==> config.mk <==
export PLATFORM = asap7
export DESIGN_NAME = sub_flag_stage
export DESIGN_NICKNAME = d
export VERILOG_FILES = /design/src/rtl/sub_flag_stage.sv
export SDC_FILE = /design/constraint.sdc
export NUM_CORES = 1
export LEC_CHECK = 0
export BUFFER_PORTS_ARGS = -buffer_cell BUFx4_ASAP7_75t_R
export CORE_UTILIZATION = 55
export CORNER = BC
export DETAILED_ROUTE_END_ITERATION = 10
export GPL_ROUTABILITY_DRIVEN = 1
export GPL_TIMING_DRIVEN = 1
export PLACE_DENSITY = 0.8
export SYNTH_ARGS = -nofsm -noshare
export SYNTH_HDL_FRONTEND = slang
export SYNTH_SLANG_ARGS = --single-unit
==> constraint.sdc <==
# times in ps, capacitances in fF
create_clock -name clk -period 635 [get_ports clk]
set_clock_uncertainty 5 [all_clocks]
set_input_delay 31.75 -clock clk [delete_from_list [all_inputs] [get_ports clk]]
set_output_delay 31.75 -clock clk [all_outputs]
set_load 1 [all_outputs]
==> src/rtl/sub_flag_stage.sv <==
// Subtract-checker stage: captures a/b/y, derives NZCV flags and an error bit,
// buffers results in a 2-entry FIFO, and counts signed-overflow transactions.
//
// Ports:
//   clk, rst_n           clock, async active-low reset
//   in_valid/in_ready    upstream handshake carrying a, b, y
//   out_valid/out_ready  downstream handshake for out_y/out_flags/out_err
//   out_flags            {N,Z,C,V} of the head entry
//   ovf_count            saturating count of accepted V=1 transactions
//   clr_count            synchronous clear of ovf_count
module sub_flag_stage (
    input  logic        clk,
    input  logic        rst_n,
    input  logic        in_valid,
    output logic        in_ready,
    input  logic [31:0] a,
    input  logic [31:0] b,
    input  logic [31:0] y,
    output logic        out_valid,
    input  logic        out_ready,
    output logic [31:0] out_y,
    output logic [3:0]  out_flags,
    output logic        out_err,
    output logic [7:0]  ovf_count,
    input  logic        clr_count
);

    typedef enum logic [1:0] {
        EMPTY = 2'd0,
        ONE   = 2'd1,
        FULL  = 2'd2
    } occ_t;

    typedef struct packed {
        logic [31:0] y;
        logic [3:0]  flags;
        logic        err;
    } entry_t;

    occ_t        occ;
    occ_t        occ_nxt;
    entry_t      mem [2];
    entry_t      new_e;
    entry_t      head;
    logic        wr_ptr;
    logic        rd_ptr;
    logic        push;
    logic        pop;
    logic [31:0] diff;

    // rst_n gates in_ready so nothing is offered while reset is held.
    assign in_ready  = rst_n && (occ != FULL);
    assign out_valid = (occ != EMPTY);
    assign push      = in_valid && in_ready;
    assign pop       = out_valid && out_ready;

    // Flags come from the received y; err compares it against our own a-b.
    always_comb begin
        diff      = a - b;
        new_e.y   = y;
        new_e.flags = {
            y[31],
            (y == 32'd0),
            (a < b),
            (a[31] != b[31]) && (y[31] != a[31])
        };
        new_e.err = (y != diff);
    end

    always_comb begin
        occ_nxt = occ;
        unique case (occ)
            EMPTY: if (push) occ_nxt = ONE;
            ONE: begin
                if (push && !pop)
                    occ_nxt = FULL;
                else if (pop && !push)
                    occ_nxt = EMPTY;
            end
            FULL: if (pop) occ_nxt = ONE;
            default: occ_nxt = EMPTY;
        endcase
    end

    always_ff @(posedge clk or negedge rst_n) begin
        if (!rst_n) begin
            occ    <= EMPTY;
            wr_ptr <= 1'b0;
            rd_ptr <= 1'b0;
        end else begin
            occ <= occ_nxt;
            if (push)
                wr_ptr <= ~wr_ptr;
            if (pop)
                rd_ptr <= ~rd_ptr;
        end
    end

    // Payload needs no reset: occupancy alone decides what is visible.
    always_ff @(posedge clk) begin
        if (push)
            mem[wr_ptr] <= new_e;
    end

    assign head      = mem[rd_ptr];
    assign out_y     = out_valid ? head.y     : 32'd0;
    assign out_flags = out_valid ? head.flags : 4'd0;
    assign out_err   = out_valid ? head.err   : 1'b0;

    always_ff @(posedge clk or negedge rst_n) begin
        if (!rst_n)
            ovf_count <= 8'd0;
        else if (clr_count)
            ovf_count <= 8'd0;
        else if (push && new_e.flags[0] && (ovf_count != 8'hFF))
            ovf_count <= ovf_count + 8'd1;
    end

endmodule

==> asap7_excerpts/config.mk <==
# Excerpt of asap7/config.mk
# The design's config.mk overrides what is set with ?=.
export DONT_USE_CELLS          = *x1p*_ASAP7* *xp*_ASAP7*
export DONT_USE_CELLS          += SDF* ICG*
export IO_PLACER_H             ?= M4
export IO_PLACER_V             ?= M5
export MIN_ROUTING_LAYER       ?= M2
export MIN_CLK_ROUTING_LAYER   ?= M4
export MAX_ROUTING_LAYER       ?= M7
==> asap7_excerpts/tech.lef <==
# Excerpt of asap7/lef/asap7_tech_1x_201209.lef
LAYER M1
  TYPE ROUTING ;
  DIRECTION VERTICAL ;
  PITCH 0.036 ;
  WIDTH 0.018 ;
END M1
LAYER M2
  TYPE ROUTING ;
  DIRECTION HORIZONTAL ;
  WIDTH 0.018 ;
  PITCH 0.045 0.036 ;
END M2
LAYER M3
  TYPE ROUTING ;
  DIRECTION VERTICAL ;
  PITCH 0.036 ;
  WIDTH 0.018 ;
END M3
LAYER M4
  TYPE ROUTING ;
  DIRECTION HORIZONTAL ;
  PITCH 0.048 ;
  WIDTH 0.024 ;
END M4
LAYER M5
  TYPE ROUTING ;
  DIRECTION VERTICAL ;
  PITCH 0.048 ;
  WIDTH 0.024 ;
END M5
LAYER M6
  TYPE ROUTING ;
  DIRECTION HORIZONTAL ;
  PITCH 0.064 ;
  WIDTH 0.032 ;
END M6
LAYER M7
  TYPE ROUTING ;
  DIRECTION VERTICAL ;
  PITCH 0.064 ;
  WIDTH 0.032 ;
  TYPE ROUTING ;
  DIRECTION VERTICAL ;
END M7
# Excerpt of asap7/lef/asap7sc7p5t_28_R_1x_220121a.lef
SITE asap7sc7p5t
  CLASS CORE ;
  SIZE 0.054 BY 0.270 ;
END asap7sc7p5t
==> asap7_excerpts/setRC.tcl <==
# Excerpt of asap7/setRC.tcl
# kohm/um and fF/um, for estimates until the routed wires are extracted.
set_layer_rc -layer M2 -resistance 4.62311E-02 -capacitance 1.84542E-01
set_layer_rc -layer M3 -resistance 3.63251E-02 -capacitance 1.53955E-01
set_layer_rc -layer M4 -resistance 2.03083E-02 -capacitance 1.89434E-01
set_layer_rc -layer M5 -resistance 1.93005E-02 -capacitance 1.71593E-01
set_layer_rc -layer M6 -resistance 1.18619E-02 -capacitance 1.76146E-01
set_layer_rc -layer M7 -resistance 1.25311E-02 -capacitance 1.47030E-01
set_wire_rc -signal -resistance 3.23151E-02 -capacitance 1.73323E-01
set_wire_rc -clock -resistance 5.13971E-02 -capacitance 1.44549E-01
==> asap7_excerpts/cells.lib <==
/* Parts of the Liberty data used for synthesis and timing (excerpt, values as in the source).
   Cells: for some kinds of gate, the type with the most total area after synthesis (run 1). Some
   cells of the worst setup path after layout (run 1) are included. Delay tables are given for some
   arcs of that path. Of an arc's conditions, only those that set its delay on the path are kept.
   The other tables are samples, cut to their first index points. All files have the units and
   conditions of the first. Other cells, attributes and tables are omitted. */
/* asap7/lib/NLDM/asap7sc7p5t_AO_RVT_FF_nldm_211120.lib.gz */
library (asap7sc7p5t_AO_RVT_FF_nldm_211120) {
  delay_model : table_lookup;
  capacitive_load_unit (1,ff);
  leakage_power_unit : "1pW";
  time_unit : "1ps";
  voltage_unit : "1V";
  nom_temperature : 0;
  nom_voltage : 0.77;
  operating_conditions (PVT_0P77V_0C) {
    process : 1;
    temperature : 0;
    voltage : 0.77;
  }
  cell (AO21x1_ASAP7_75t_R) {
    area : 0.08748;
    leakage_power () {
      value : 82.0151;
    }
    pin (Y) {
      direction : output;
      function : "(A1 * A2) + (B)";
    }
    pin (A1) {
      direction : input;
      capacitance : 0.620008;
    }
    pin (A2) {
      direction : input;
      capacitance : 0.634173;
    }
    pin (B) {
      direction : input;
      capacitance : 0.634463;
    }
  }
}
/* asap7/lib/NLDM/asap7sc7p5t_OA_RVT_FF_nldm_211120.lib.gz */
library (asap7sc7p5t_OA_RVT_FF_nldm_211120) {
  lu_table_template (delay_template_7x7_x1) {
    variable_1 : input_net_transition;
    variable_2 : total_output_net_capacitance;
  }
  cell (OA211x2_ASAP7_75t_R) {
    area : 0.11664;
    pin (Y) {
      direction : output;
      function : "(A1 * B * C) + (A2 * B * C)";
      timing () {
        related_pin : "B";
        timing_sense : positive_unate;
        timing_type : combinational;
        when : "(A1 * A2 * C)";
        cell_fall (delay_template_7x7_x1) {
          index_1 ("5, 10, 20, 40, 80, 160, 320");
          index_2 ("1.44, 2.88, 5.76, 11.52, 23.04, 46.08, 92.16");
          values ( \
            "25.5709, 28.4498, 33.0229, 40.6906, 54.6497, 81.6411, 135.344", \
            "27.1545, 30.0301, 34.6137, 42.2793, 56.2518, 83.2508, 136.919", \
            "30.2822, 33.1619, 37.7473, 45.4664, 59.4371, 86.4662, 140.152", \
            "37.2423, 40.0897, 44.6696, 52.339, 66.1468, 93.1346, 146.809", \
            "48.6831, 51.7503, 56.5542, 64.3494, 78.3568, 105.297, 158.872", \
            "65.2794, 68.6959, 73.9071, 82.1731, 96.3258, 123.216, 176.919", \
            "90.0987, 93.9446, 99.7867, 108.586, 123.282, 150.49, 204.032" \
          );
        }
      }
    }
    pin (A1) {
      direction : input;
      capacitance : 0.541166;
    }
    pin (A2) {
      direction : input;
      capacitance : 0.570419;
    }
    pin (B) {
      direction : input;
      capacitance : 0.437017;
    }
    pin (C) {
      direction : input;
      capacitance : 0.447261;
    }
  }
}
/* asap7/lib/NLDM/asap7sc7p5t_SIMPLE_RVT_FF_nldm_211120.lib.gz */
library (asap7sc7p5t_SIMPLE_RVT_FF_nldm_250407) {
  lu_table_template (delay_template_7x7) {
    variable_1 : input_net_transition;
    variable_2 : total_output_net_capacitance;
  }
  power_lut_template (power_template_7x7) {
    variable_1 : input_transition_time;
    variable_2 : total_output_net_capacitance;
  }
  cell (AND2x2_ASAP7_75t_R) {
    area : 0.08748;
    cell_leakage_power : 91.3895;
    leakage_power () {
      value : 91.3895;
    }
    pin (Y) {
      direction : output;
      function : "(A * B)";
    }
    pin (A) {
      direction : input;
      capacitance : 0.565527;
    }
    pin (B) {
      direction : input;
      capacitance : 0.577011;
    }
  }
  cell (NAND2x1_ASAP7_75t_R) {
    area : 0.08748;
    pin (Y) {
      direction : output;
      function : "(!A) + (!B)";
      timing () {
        related_pin : "B";
        timing_sense : negative_unate;
        timing_type : combinational;
        cell_fall (delay_template_7x7) {
          index_1 ("5, 10, 20, 40, 80, 160, 320");
          index_2 ("0.72, 1.44, 2.88, 5.76, 11.52, 23.04, 46.08");
          values ( \
            "5.07962, 6.60964, 9.56679, 15.401, 26.994, 50.1675, 96.4414", \
            "6.2146, 8.04685, 11.0664, 16.9149, 28.5445, 51.6913, 98.0291", \
            "7.52647, 9.95867, 13.8238, 19.9753, 31.6101, 54.7895, 101.113", \
            "9.01385, 12.2779, 17.3905, 25.3686, 37.7962, 60.9974, 107.375", \
            "10.4924, 14.7092, 21.5665, 32.2384, 48.427, 73.4517, 119.847", \
            "11.2839, 16.9624, 26.0131, 40.2937, 61.8858, 94.5008, 144.766", \
            "10.0819, 17.6799, 29.8127, 48.5209, 77.6413, 121.129, 186.739" \
          );
        }
      }
    }
    pin (A) {
      direction : input;
      capacitance : 1.07898;
    }
    pin (B) {
      direction : input;
      capacitance : 1.08055;
    }
  }
  cell (XNOR2x2_ASAP7_75t_R) {
    area : 0.16038;
    cell_leakage_power : 154.365;
    leakage_power () {
      value : 154.365;
    }
    pin (Y) {
      direction : output;
      function : "(A * B) + (!A * !B)";
      internal_power () {
        related_pin : "B";
        rise_power (power_template_7x7) {
          index_1 ("5, 10, 20");
          index_2 ("1.44, 2.88");
          values ( \
            "1.28126, 1.30148", \
            "1.26902, 1.28803", \
            "1.2616, 1.28099" \
          );
        }
      }
    }
    pin (A) {
      direction : input;
      capacitance : 1.08224;
    }
    pin (B) {
      direction : input;
      capacitance : 1.01434;
    }
  }
}
/* asap7/lib/NLDM/asap7sc7p5t_SEQ_RVT_FF_nldm_220123.lib */
library (asap7sc7p5t_SEQ_RVT_FF_nldm_220123) {
  power_lut_template (passive_power_template_7x1) {
    variable_1 : input_transition_time;
  }
  cell (DFFHQNx1_ASAP7_75t_R) {
    area : 0.2916;
    leakage_power () {
      value : 150.698;
    }
    pin (QN) {
      direction : output;
      function : "IQN";
    }
    pin (CLK) {
      direction : input;
      capacitance : 0.52201;
      internal_power () {
        when : "(!D * !QN)";
        fall_power (passive_power_template_7x1) {
          index_1 ("5, 10");
          values ( \
            "0.729938, 0.724046" \
          );
        }
      }
    }
    pin (D) {
      direction : input;
      capacitance : 0.62135;
    }
    ff (IQN,IQNN) {
      clocked_on : "CLK";
      next_state : "!D";
    }
  }
}
* The excerpt's cells in the synthesized netlist (run 1)
** Instances and area
- DFFHQNx1 :: count 72, area 20.995 um^2
- XNOR2x2 :: count 63, area 10.104 um^2
- AO21x1 :: count 107, area 9.360 um^2
- AND2x2 :: count 89, area 7.786 um^2
- OA211x2 :: count 55, area 6.415 um^2
- NAND2x1 :: count 60, area 5.249 um^2
- other types (35) :: count 391, area 42.151 um^2
- total :: count 837, area 102.060 um^2

* Worst setup path after layout (run 1), arc by arc
Extracted parasitics: loads include the wires, and delays are computed at the effective capacitance, not at the whole load.
** Launch
- Path type :: reg2out
- Launch clock arrival :: 47.5 ps
** Arcs
- DFFASRHQNx1 :: pins CLK->QN, edges rise->rise, input wire delay 0.0 ps, slew at the input 19.0 ps, output load 4.38 fF, arc delay 55.0 ps
- NAND2x1 :: pins B->Y, edges rise->fall, input wire delay 0.5 ps, slew at the input 37.6 ps, output load 24.56 fF, arc delay 59.2 ps
- OA211x2 :: pins B->Y, edges fall->fall, input wire delay 9.4 ps, slew at the input 125.3 ps, output load 1.52 fF, arc delay 58.2 ps
- BUFx4 :: pins A->Y, edges fall->fall, input wire delay 0.3 ps, slew at the input 14.7 ps, output load 1.13 fF, arc delay 20.5 ps
** End of the path
- Arrival time :: 250.6 ps
- Required time :: 598.2 ps
- Setup slack :: 347.6 ps

==> results of run 1 <==
## synthesized netlist by cell type, types with 2 or more instances
master                   number  share of area [%]
AO21x1_ASAP7_75t_R          107                9.2
INVx1_ASAP7_75t_R            90                3.9
AND2x2_ASAP7_75t_R           89                7.6
DFFHQNx1_ASAP7_75t_R         72                 21
XNOR2x2_ASAP7_75t_R          63                9.9
NAND2x1_ASAP7_75t_R          60                5.1
OA211x2_ASAP7_75t_R          55                6.3
NOR2x1_ASAP7_75t_R           47                4.0
BUFx2_ASAP7_75t_R            29                2.1
AND3x1_ASAP7_75t_R           24                2.1
MAJx2_ASAP7_75t_R            21                2.7
OA21x2_ASAP7_75t_R           18                1.8
XNOR2x1_ASAP7_75t_R          17                2.9
OR4x1_ASAP7_75t_R            16                1.6
OR2x2_ASAP7_75t_R            15                1.3
OR3x1_ASAP7_75t_R            14                1.2
DFFASRHQNx1_ASAP7_75t_R      12                4.5
OA31x2_ASAP7_75t_R           11                2.4
AO31x2_ASAP7_75t_R            9                2.1
AO32x1_ASAP7_75t_R            8               0.91
AOI21x1_ASAP7_75t_R           8               0.91
OAI21x1_ASAP7_75t_R           6               0.69
OR5x1_ASAP7_75t_R             6               0.69
XOR2x2_ASAP7_75t_R            6               0.94
AO221x1_ASAP7_75t_R           5               0.71
AO211x2_ASAP7_75t_R           4               0.91
AO22x1_ASAP7_75t_R            3               0.39
AOI211x1_ASAP7_75t_R          3               0.51
INVx2_ASAP7_75t_R             3               0.17
AND4x1_ASAP7_75t_R            2               0.20
AO222x2_ASAP7_75t_R           2               0.34
BUFx4f_ASAP7_75t_R            2               0.23
NOR3x1_ASAP7_75t_R            2               0.31
## power by group through the flow
stage	logic, µW	registers, µW	clock network (µW)
after global routing	579	396	161
final	553	393	154
after floorplan	418	397	0
after global placement	544	400	0
after detailed placement	547	401	0
after CTS	553	393	154
## cell families (layout without fill, tap and decap cells)
kind of cell	count (synthesis)	after routing	share of synthesized area, %
AOI/OAI and AO/OA	243	243	27.6
xor gates and xnor gates	86	86	13.8
adders and majority gates	22	22	2.90
buffers and inverters	125	294	6.41
DFF	84	84	25.0
other	1	12	0.0429
and+or+nand+nor	276	276	24.3
## final cells by class
class	count	area (µm²)	share of cell area, %
multi-input cells	627	69.9	56.9
repair buffers	185	17.8	14.5
clock inverters	2	0.146	0.119
flip-flops and latches	84	25.5	20.8
well taps	100	2.92	2.37
clock buffers	14	2.01	1.64
tie cells	12	0.525	0.427
inverters	93	4.11	3.34
## layer usage
metal,GRT usage [%],up-vias,part of all wire (%)
M3,22.3,392,49
M4,2.45,86,9.2
M2,25.5,4163,38
M7,0,-,0
M6,0,0,0
M1,-,3176,-
M5,2.68,0,3.4
## flip-flops by register name, summed over array words and instances, names as in the netlist
register   cells
mem           72
rd_ptr         1
wr_ptr         1
occ            2
ovf_count      8
## worst max path at each step
stage,cells past startpoint,from,to,slack [ps]
CTS,14,b[0],mem[1][0]$_DFFE_PP_,350
global route,3,occ[0]$_DFFE_PN0P_,out_flags[2],339
finish,3,occ[0]$_DFFE_PN0P_,out_y[14],348
detailed placement,14,b[0],mem[0][0]$_DFFE_PP_,296
floorplan,13,b[0],mem[0][0]$_DFFE_PP_,328
global placement,14,b[0],mem[0][0]$_DFFE_PP_,299
## metrics by stage
step                std cells  cell area (µm²)  worst slack [ps]  util, %  power [µW]
floorplan                 848              103               328        -         815
global placement         1064              118               299     64.6         944
detailed placement       1064              118               296     64.6         948
CTS                      1111              123               350     67.0        1100
global route             1117              123               339     67.2        1140
finish                   1117              123               348     67.2        1100
## repair_timing
item,4_1_cts,5_1_grt
resized for setup,0,0
hold buffers,31,6
hold endpoints to repair,41,6
==> results.cfg, run 1 <==
[outcome]
status = completed

[sta]
tightestPinTransition_ps = 234
achievable-frequency_mhz = 3480
rsz_0062_raised_after_global_routing = no
finalMaxSlewViolations = 0
layout_min_cycle_time_ps = 287
setup_violations = 0
final-hold-violation-count = 0
min_period_over_period_pct = 45.3
hold-worst-slack_ps = 2.59
relSlewSlack_pct = 27.0
tns_ps = 0

[clock_network]
cts.repair_timing.setup_buffer_count = 0
cts_htree_levels = 3
clock_net_sink_count = 84
worst_setup_hold_path_clk_slew_ps = 19
cts_tree = built
cts-root-buf = BUFx4_ASAP7_75t_R
clk_path_buf_depth = 2
number_of_cts_inserted_buffers = 9
clock_latency_at_the_later_pin_of_the_worst_skew_pair_ps = 48

[global_routing]
pin_count_of_the_biggest_net_entering_global_routing = 74
grt_overflow_total = 0
first_global_vias = 7405
grt_pass1_wl_um = 3500
grt_usage_pct = 10.9

[floorplan]
die_y_um = 15.6
initial_utilization_pct = 55.8
fp.coreArea_um2 = 183
dieArea_um2 = 244
design.portCount = 148
chipWidth_um = 15.6
num_rows = 50

[placement]
dp_hpwl_um = 1720
routabilityCongestion = 0.553
port_buffers = 147

[flow_run]
cap_violations = 0

[power]
power.share.switching_pct = 32.2
intPower_uw = 745
power.clock.fraction_pct = 14.0
power.static_leakage_uw = 0.0810
peakVddDrop_uv = 4270
netSwitchingPower_uw = 354
seq_power_share_pct = 35.7
comb_power_share_pct = 50.3
power-per-cell-area_nw_per_um2 = 8940

[detailed_routing]
initialDrtViolationCount = 197
via_per_inst = 7.00
m4RoutedLength_um = 199
detail_route.wl_per_cell_um = 1.95
route.m3.wl_um = 1070
drc_errors = 0
detail_route.wirelength_um = 2170
tritonroute_pass_1_iters = 4
via_count = 7817
wirelength_m2_um = 826
count_of_antenna_violating_nets_left_after_detailed_routing = 0

[final_layout]
filler_cell_count = 1035
post_route_cells_drive_above_1_share_pct = 49.4
final_common_cell = BUFx4_ASAP7_75t_R
area_growth_pct = 20.5
diodes = 0
layout_common_cells = 156 x BUFx4_ASAP7_75t_R, 107 x AO21x1_ASAP7_75t_R, 90 x INVx1_ASAP7_75t_R, 89 x AND2x2_ASAP7_75t_R, 72 x DFFHQNx1_ASAP7_75t_R
finalNetCount = 1114

[synth]
yosys_warnings = 1
post_synth.cell_area_avg_um2 = 0.122
yosys_register_bits = 84
async_flop_share_pct = 14.3
synth_flop_cell = DFFHQNx1_ASAP7_75t_R
synth_area_um2 = 102
syn-instance-count = 837
yosysSeqAreaShare_pct = 25.0
netlist-cell-type-count = 41

[critical_path]
rr_endpoint = ovf_count[5]$_DFFE_PN0P_
cp_slowest_stage_delay_ps = 59
crit_path_end_kind = output port
cpMaxStageDelayCell = NAND2x1_ASAP7_75t_R
reg2reg_depth = 10
gate_family_responsible_for_the_most_delay_along_the_worst_path = simple AND/OR/NAND/NOR gates
timing.rr.start = occ[0]$_DFFE_PN0P_
critPathBufInv = 1
crit_type = flop to output port
cp_data_required_time_ps = 598
cp.arrival_ps = 251
critical_path.startpoint_type = flop
worstPathMaxFanout = 38
regToRegSetupSlack_ps = 361
path_cells = NAND2x1 -> OA211x2 -> BUFx4

[min_path]
min-delay-start = y[16]
timing.hold.worst_path_depth = 2
min_path_type = input pin to flop
holdPathEnd = mem[0][21]$_DFFE_PP_
(Power assumes the default switching activity.)
==> inputs of run 2 (changes only) <==
- clock period: 635 -> 300 ps (I/O delays scaled with it)
==> run 2 against run 1 <==
- die area is the same
- register-to-register slack lost 330 ps
- utilization grew 2.1 points
- cell count grew 4.5%
- first-iteration DRC count shrank 5.6%
- total power grew 110%
- worst setup slack lost 320 ps
- count of clock-buffer cells in the layout shrank 2
- non-clock buffer count grew 50
- critical path type unchanged
- largest cell class unchanged
- largest power group unchanged
==> results.cfg, run 2 (synthesis gave the netlist of run 1 again) <==
[flow_run]
cap_violations = 0

[critical_path]
crit_type = flop to output port
reg2reg_depth = 9
cp.arrival_ps = 248
gate_family_responsible_for_the_most_delay_along_the_worst_path = simple AND/OR/NAND/NOR gates
cpMaxStageDelayCell = NAND2x1_ASAP7_75t_R
critPathBufInv = 1
regToRegSetupSlack_ps = 33
crit_cells = 3
cp_slowest_stage_delay_ps = 62
critical_path.startpoint_type = flop
critPathCapture = out_flags[2]
rr_endpoint = ovf_count[5]$_DFFE_PN0P_
worstPathMaxFanout = 38
path_cells = NAND2x1 -> OA211x2 -> BUFx4
timing.critical_path.from = occ[0]$_DFFE_PN0P_
cp_data_required_time_ps = 280
timing.rr.start = ovf_count[2]$_DFFE_PN0P_
crit_path_end_kind = output port

[clock_network]
number_of_cts_inserted_buffers = 9
cts.repair_timing.setup_buffer_count = 0
clock_latency_at_the_later_pin_of_the_worst_skew_pair_ps = 48
quantity_of_gates_resized_following_cts = 0
cts-root-buf = BUFx4_ASAP7_75t_R
cts_htree_levels = 3
clk_path_buf_depth = 2
worst_setup_hold_path_clk_slew_ps = 21
cts_tree = built
clock_net_sink_count = 84

[floorplan]
fp.coreArea_um2 = 183
initial_utilization_pct = 55.8
die_y_um = 15.6
design.portCount = 148
dieArea_um2 = 244
num_rows = 50
chipWidth_um = 15.6

[final_layout]
filler_cell_count = 1019
post_route_cells_drive_above_1_share_pct = 51.7
register_with_the_most_flip_flops = mem
largestRegisters = mem x72, ovf_count x8, occ x2
largest_register_ff_count = 72
final_common_cell = BUFx4_ASAP7_75t_R
finalNetCount = 1164
layout_common_cells = 156 x BUFx4_ASAP7_75t_R, 107 x AO21x1_ASAP7_75t_R, 90 x INVx1_ASAP7_75t_R, 89 x AND2x2_ASAP7_75t_R, 75 x BUFx2_ASAP7_75t_R
multi_input_area_um2 = 69.9
sequential_cell_area_um2 = 25.5
layoutNonFillerInstCount = 1167
diodes = 0
area_growth_pct = 24.3

[detailed_routing]
via_per_inst = 6.99
drc_errors = 0
initialDrtViolationCount = 186
via_count = 8157
count_of_antenna_violating_nets_left_after_detailed_routing = 0
detail_route.wirelength_um = 2300
detail_route.wl_per_cell_um = 1.97
tritonroute_pass_1_iters = 3

[global_routing]
first_global_vias = 7820
grt_usage_pct = 11.5
grt_pass1_wl_um = 3670
pin_count_of_the_biggest_net_entering_global_routing = 74
grt_overflow_total = 0

[placement]
detailedPlace.worstSlack_ps = -17.4
routabilityCongestion = 0.553
port_buffers = 147
dp_hpwl_um = 1770
numPlacedInstances = 1076

[sta]
final-hold-violation-count = 0
min_period_over_period_pct = 89.2
finalMaxSlewViolations = 0
achievable-frequency_mhz = 3740
tightestPinTransition_ps = 162
hold-worst-slack_ps = 1.96
tns_ps = 0
setup_violations = 0
rsz_0062_raised_after_global_routing = no
layout_min_cycle_time_ps = 268
relSlewSlack_pct = 49.4
worst_slack_ps = 32.4

[power]
power.static_leakage_uw = 0.0839
comb_power_share_pct = 51.1
power.share.switching_pct = 33.1
fin_total_pwr_uw = 2320
power.clock.fraction_pct = 13.0
seq_power_share_pct = 35.9
power-per-cell-area_nw_per_um2 = 18300
netSwitchingPower_uw = 767
intPower_uw = 1550
peakVddDrop_uv = 8260

[outcome]
status = completed

[min_path]
min_path_type = input pin to asynchronous set/reset pin
## run 2: changes by cell type in the layout (fill, tap and decap cells not counted), sizes merged
cell and change:
INV +2, BUF +48
## run 2: worst min-delay path by stage
| stage | to | cells after the start |
|---|---|---|
| floorplan | occ[0]$_DFFE_PN0P_ | 0 |
| global placement | occ[0]$_DFFE_PN0P_ | 1 |
| detailed placement | occ[0]$_DFFE_PN0P_ | 1 |
| CTS | mem[0][2]$_DFFE_PP_ | 4 |
| global route | mem[0][2]$_DFFE_PP_ | 4 |
| finish | ovf_count[3]$_DFFE_PN0P_ | 4 |
## run 2: repair_timing
| item | 4_1_cts | 5_1_grt |
|---|---|---|
| hold buffers | 75 | 0 |
| setup endpoints to repair | 0 | 0 |
| endpoints found under the hold margin | 91 | 0 |
## run 2: area by class of cell
type	instances	share of cell area, %
Multi-Input combinational cell	627	55.1
Sequential cell	84	20.1
Timing Repair Buffer	235	17.2
Inverter	93	3.24
Tap cell	100	2.30
Clock buffer	12	1.28
Tie cell	12	0.414
Clock inverter	4	0.264
## run 2: worst reg2reg max path, stage by stage (launching register included)
cell and delay, ps:
DFFASRHQNx1_ASAP7_75t_R 56, OR4x1_ASAP7_75t_R 33, OR4x1_ASAP7_75t_R 32, OA211x2_ASAP7_75t_R 28
NAND2x1_ASAP7_75t_R 13, OR2x2_ASAP7_75t_R 21, OR3x1_ASAP7_75t_R 17, OR2x2_ASAP7_75t_R 17
XNOR2x2_ASAP7_75t_R 21, AND2x2_ASAP7_75t_R 14
## run 2: per-stage QoR
step / instance area [µm²] / util, %
2_1_floorplan: 103 / -
3_3_place_gp: 119 / 65.3
3_5_place_dp: 119 / 65.3
4_1_cts: 127 / 69.3
5_1_grt: 127 / 69.3
6_report: 127 / 69.3
## run 2: power by group through the flow
stage / Sequential (µW) / Combinational (µW) / Clock, µW
floorplan: 841 / 885 / 0
global placement: 848 / 1150 / 0
detailed placement: 850 / 1160 / 0
CTS: 833 / 1180 / 302
global route: 841 / 1240 / 314
finish: 832 / 1180 / 302
## run 2: metal layers
metal	wire (µm)	part of all wire [%]	up-vias	global-route usage, %
M1	-	-	3278	-
M2	887	39	4322	26.5
M3	1130	49	469	23.6
M4	204	8.9	88	2.56
M5	79	3.4	0	3.00
M6	0	0	0	0
M7	0	0	-	0
==> inputs of run 3 (changes only) <==
- CORE_ASPECT_RATIO: default -> 1.5
- CTS_CLUSTER_SIZE: default -> 14
==> run 3 against run 2 <==
- total power grew 1.1%
- critical path depth grew 7
- cell area grew 0.68%
- global-route usage is essentially flat
- routed wire length grew 0.78%
- via count is essentially flat
- critical path type is now flop to flop
==> results.cfg, run 3 (synthesis gave the netlist of run 1 again) <==
[detailed_routing]
initialDrtViolationCount = 181
via_per_inst = 6.85
wirelength_m2_um = 767
route.m3.wl_um = 1280
detail_route.wirelength_um = 2320
drc_errors = 0
count_of_antenna_violating_nets_left_after_detailed_routing = 0
m4RoutedLength_um = 164
tritonroute_pass_1_iters = 4
via_count = 8152
detail_route.wl_per_cell_um = 1.95

[power]
power.static_leakage_uw = 0.0840
peakVddDrop_uv = 15800
power-per-cell-area_nw_per_um2 = 18400

[sta]
relSlewSlack_pct = 49.5
layout_min_cycle_time_ps = 275
setup_violations = 0
worst_slack_ps = 24.8
final-hold-violation-count = 0
finalMaxSlewViolations = 0
tightestPinTransition_ps = 162
rsz_0062_raised_after_global_routing = no
achievable-frequency_mhz = 3630
min_period_over_period_pct = 91.7

[clock_network]
cts_htree_levels = 3
worst_setup_hold_path_clk_slew_ps = 20
number_of_cts_inserted_buffers = 9
cts-root-buf = BUFx4_ASAP7_75t_R
cts.repair_timing.setup_buffer_count = 0
clock_net_sink_count = 84
clk_path_buf_depth = 2
cts-hold-fix-buffers = 75
clock_latency_at_the_later_pin_of_the_worst_skew_pair_ps = 48
quantity_of_gates_resized_following_cts = 0
cts_tree = built

[placement]
dp_hpwl_um = 1820
numPlacedInstances = 1098
detailedPlace.worstSlack_ps = -17.2
port_buffers = 147
routabilityCongestion = 0.547

[floorplan]
num_rows = 61
initial_utilization_pct = 56.0
dieArea_um2 = 245
chipWidth_um = 13.1
design.portCount = 148
die_y_um = 18.7
fp.coreArea_um2 = 182

[final_layout]
largestRegisters = mem x72, ovf_count x8, occ x2
largest_register_ff_count = 72
layout_common_cells = 156 x BUFx4_ASAP7_75t_R, 107 x AO21x1_ASAP7_75t_R, 90 x INVx1_ASAP7_75t_R, 89 x AND2x2_ASAP7_75t_R, 76 x BUFx2_ASAP7_75t_R
sequential_cell_area_um2 = 25.5
register_with_the_most_flip_flops = mem
finalNetCount = 1165
finalCoreUtilization_pct = 70.0
filler_cell_count = 987
diodes = 0
area_growth_pct = 25.1
multi_input_area_um2 = 69.9
post_route_cells_drive_above_1_share_pct = 51.8
layoutNonFillerInstCount = 1190
final_common_cell = BUFx4_ASAP7_75t_R

[outcome]
status = completed

[critical_path]
cp.arrival_ps = 305
crit_path_end_kind = flop
rr_endpoint = ovf_count[5]$_DFFE_PN0P_
critical_path.startpoint_type = flop
timing.rr.start = occ[0]$_DFFE_PN0P_
worstPathMaxFanout = 8
reg2reg_depth = 10
crit_type = flop to flop
cp_data_required_time_ps = 330
regToRegSetupSlack_ps = 25

[global_routing]
gr-max-usage-layer = M3
first_global_vias = 7919
grt_usage_pct = 11.4
gr-usage-m2_pct = 22.3
global_route.usage.m3_pct = 27.0
grtUsagem4_pct = 1.81
pin_count_of_the_biggest_net_entering_global_routing = 74
grt_pass1_wl_um = 3700
grt_overflow_total = 0

[min_path]
min_path_type = input pin to asynchronous set/reset pin

[flow_run]
cap_violations = 0
-- run 3: area by class of cell --
cell class | instances | share of cell area, %
clock inverters | 1 | 0.0571
well taps | 122 | 2.79
flip-flops and latches | 84 | 20.0
repair buffers | 236 | 17.1
inverters | 93 | 3.22
clock buffers | 15 | 1.63
tie cells | 12 | 0.411
multi-input cells | 627 | 54.8
-- run 3: worst max-delay path by stage --
stage	from	endpoint	slack, ps
after floorplan	b[0]	mem[0][0]$_DFFE_PP_	10
after global placement	b[0]	mem[1][0]$_DFFE_PP_	-15
after detailed placement	b[0]	mem[1][0]$_DFFE_PP_	-17
after CTS	occ[0]$_DFFE_PN0P_	ovf_count[5]$_DFFE_PN0P_	27
after global routing	occ[0]$_DFFE_PN0P_	ovf_count[5]$_DFFE_PN0P_	18
final	occ[0]$_DFFE_PN0P_	ovf_count[5]$_DFFE_PN0P_	25
-- run 3: per-stage QoR --
step	cell area [µm²]	hold WS, ps	setup TNS, ps	power (µW)
floorplan	103	-6.90	0	1730
global placement	120	19.6	-30.4	2000
detailed placement	120	19.6	-34.2	2010
CTS	128	0.507	0	2340
global route	128	2.73	0	2410
finish	128	2.71	0	2340
-- run 3: metal layers --
layer | vias to the layer above | share of wire, %
M7 | - | 0
M1 | 3277 | -
M6 | 0 | 0
M4 | 106 | 7.1
M2 | 4344 | 33
M3 | 425 | 55
M5 | 0 | 4.7
-- run 3: power breakdown --
part           switching [µW]  total [µW]  internal, µW
combinational             509        1190           677
sequential                104         833           729
clock                     145         324           179
total                     758        2340          1580
-- run 3: worst max-delay path: stages, from the launching register on --
cell and delay, ps:
DFFASRHQNx1_ASAP7_75t_R 56, INVx1_ASAP7_75t_R 14, OA21x2_ASAP7_75t_R 21, AND2x2_ASAP7_75t_R 26, OA211x2_ASAP7_75t_R 26, NAND2x1_ASAP7_75t_R 10, OR2x2_ASAP7_75t_R 22, OR3x1_ASAP7_75t_R 25
OR2x2_ASAP7_75t_R 20, XNOR2x2_ASAP7_75t_R 20, AND2x2_ASAP7_75t_R 14
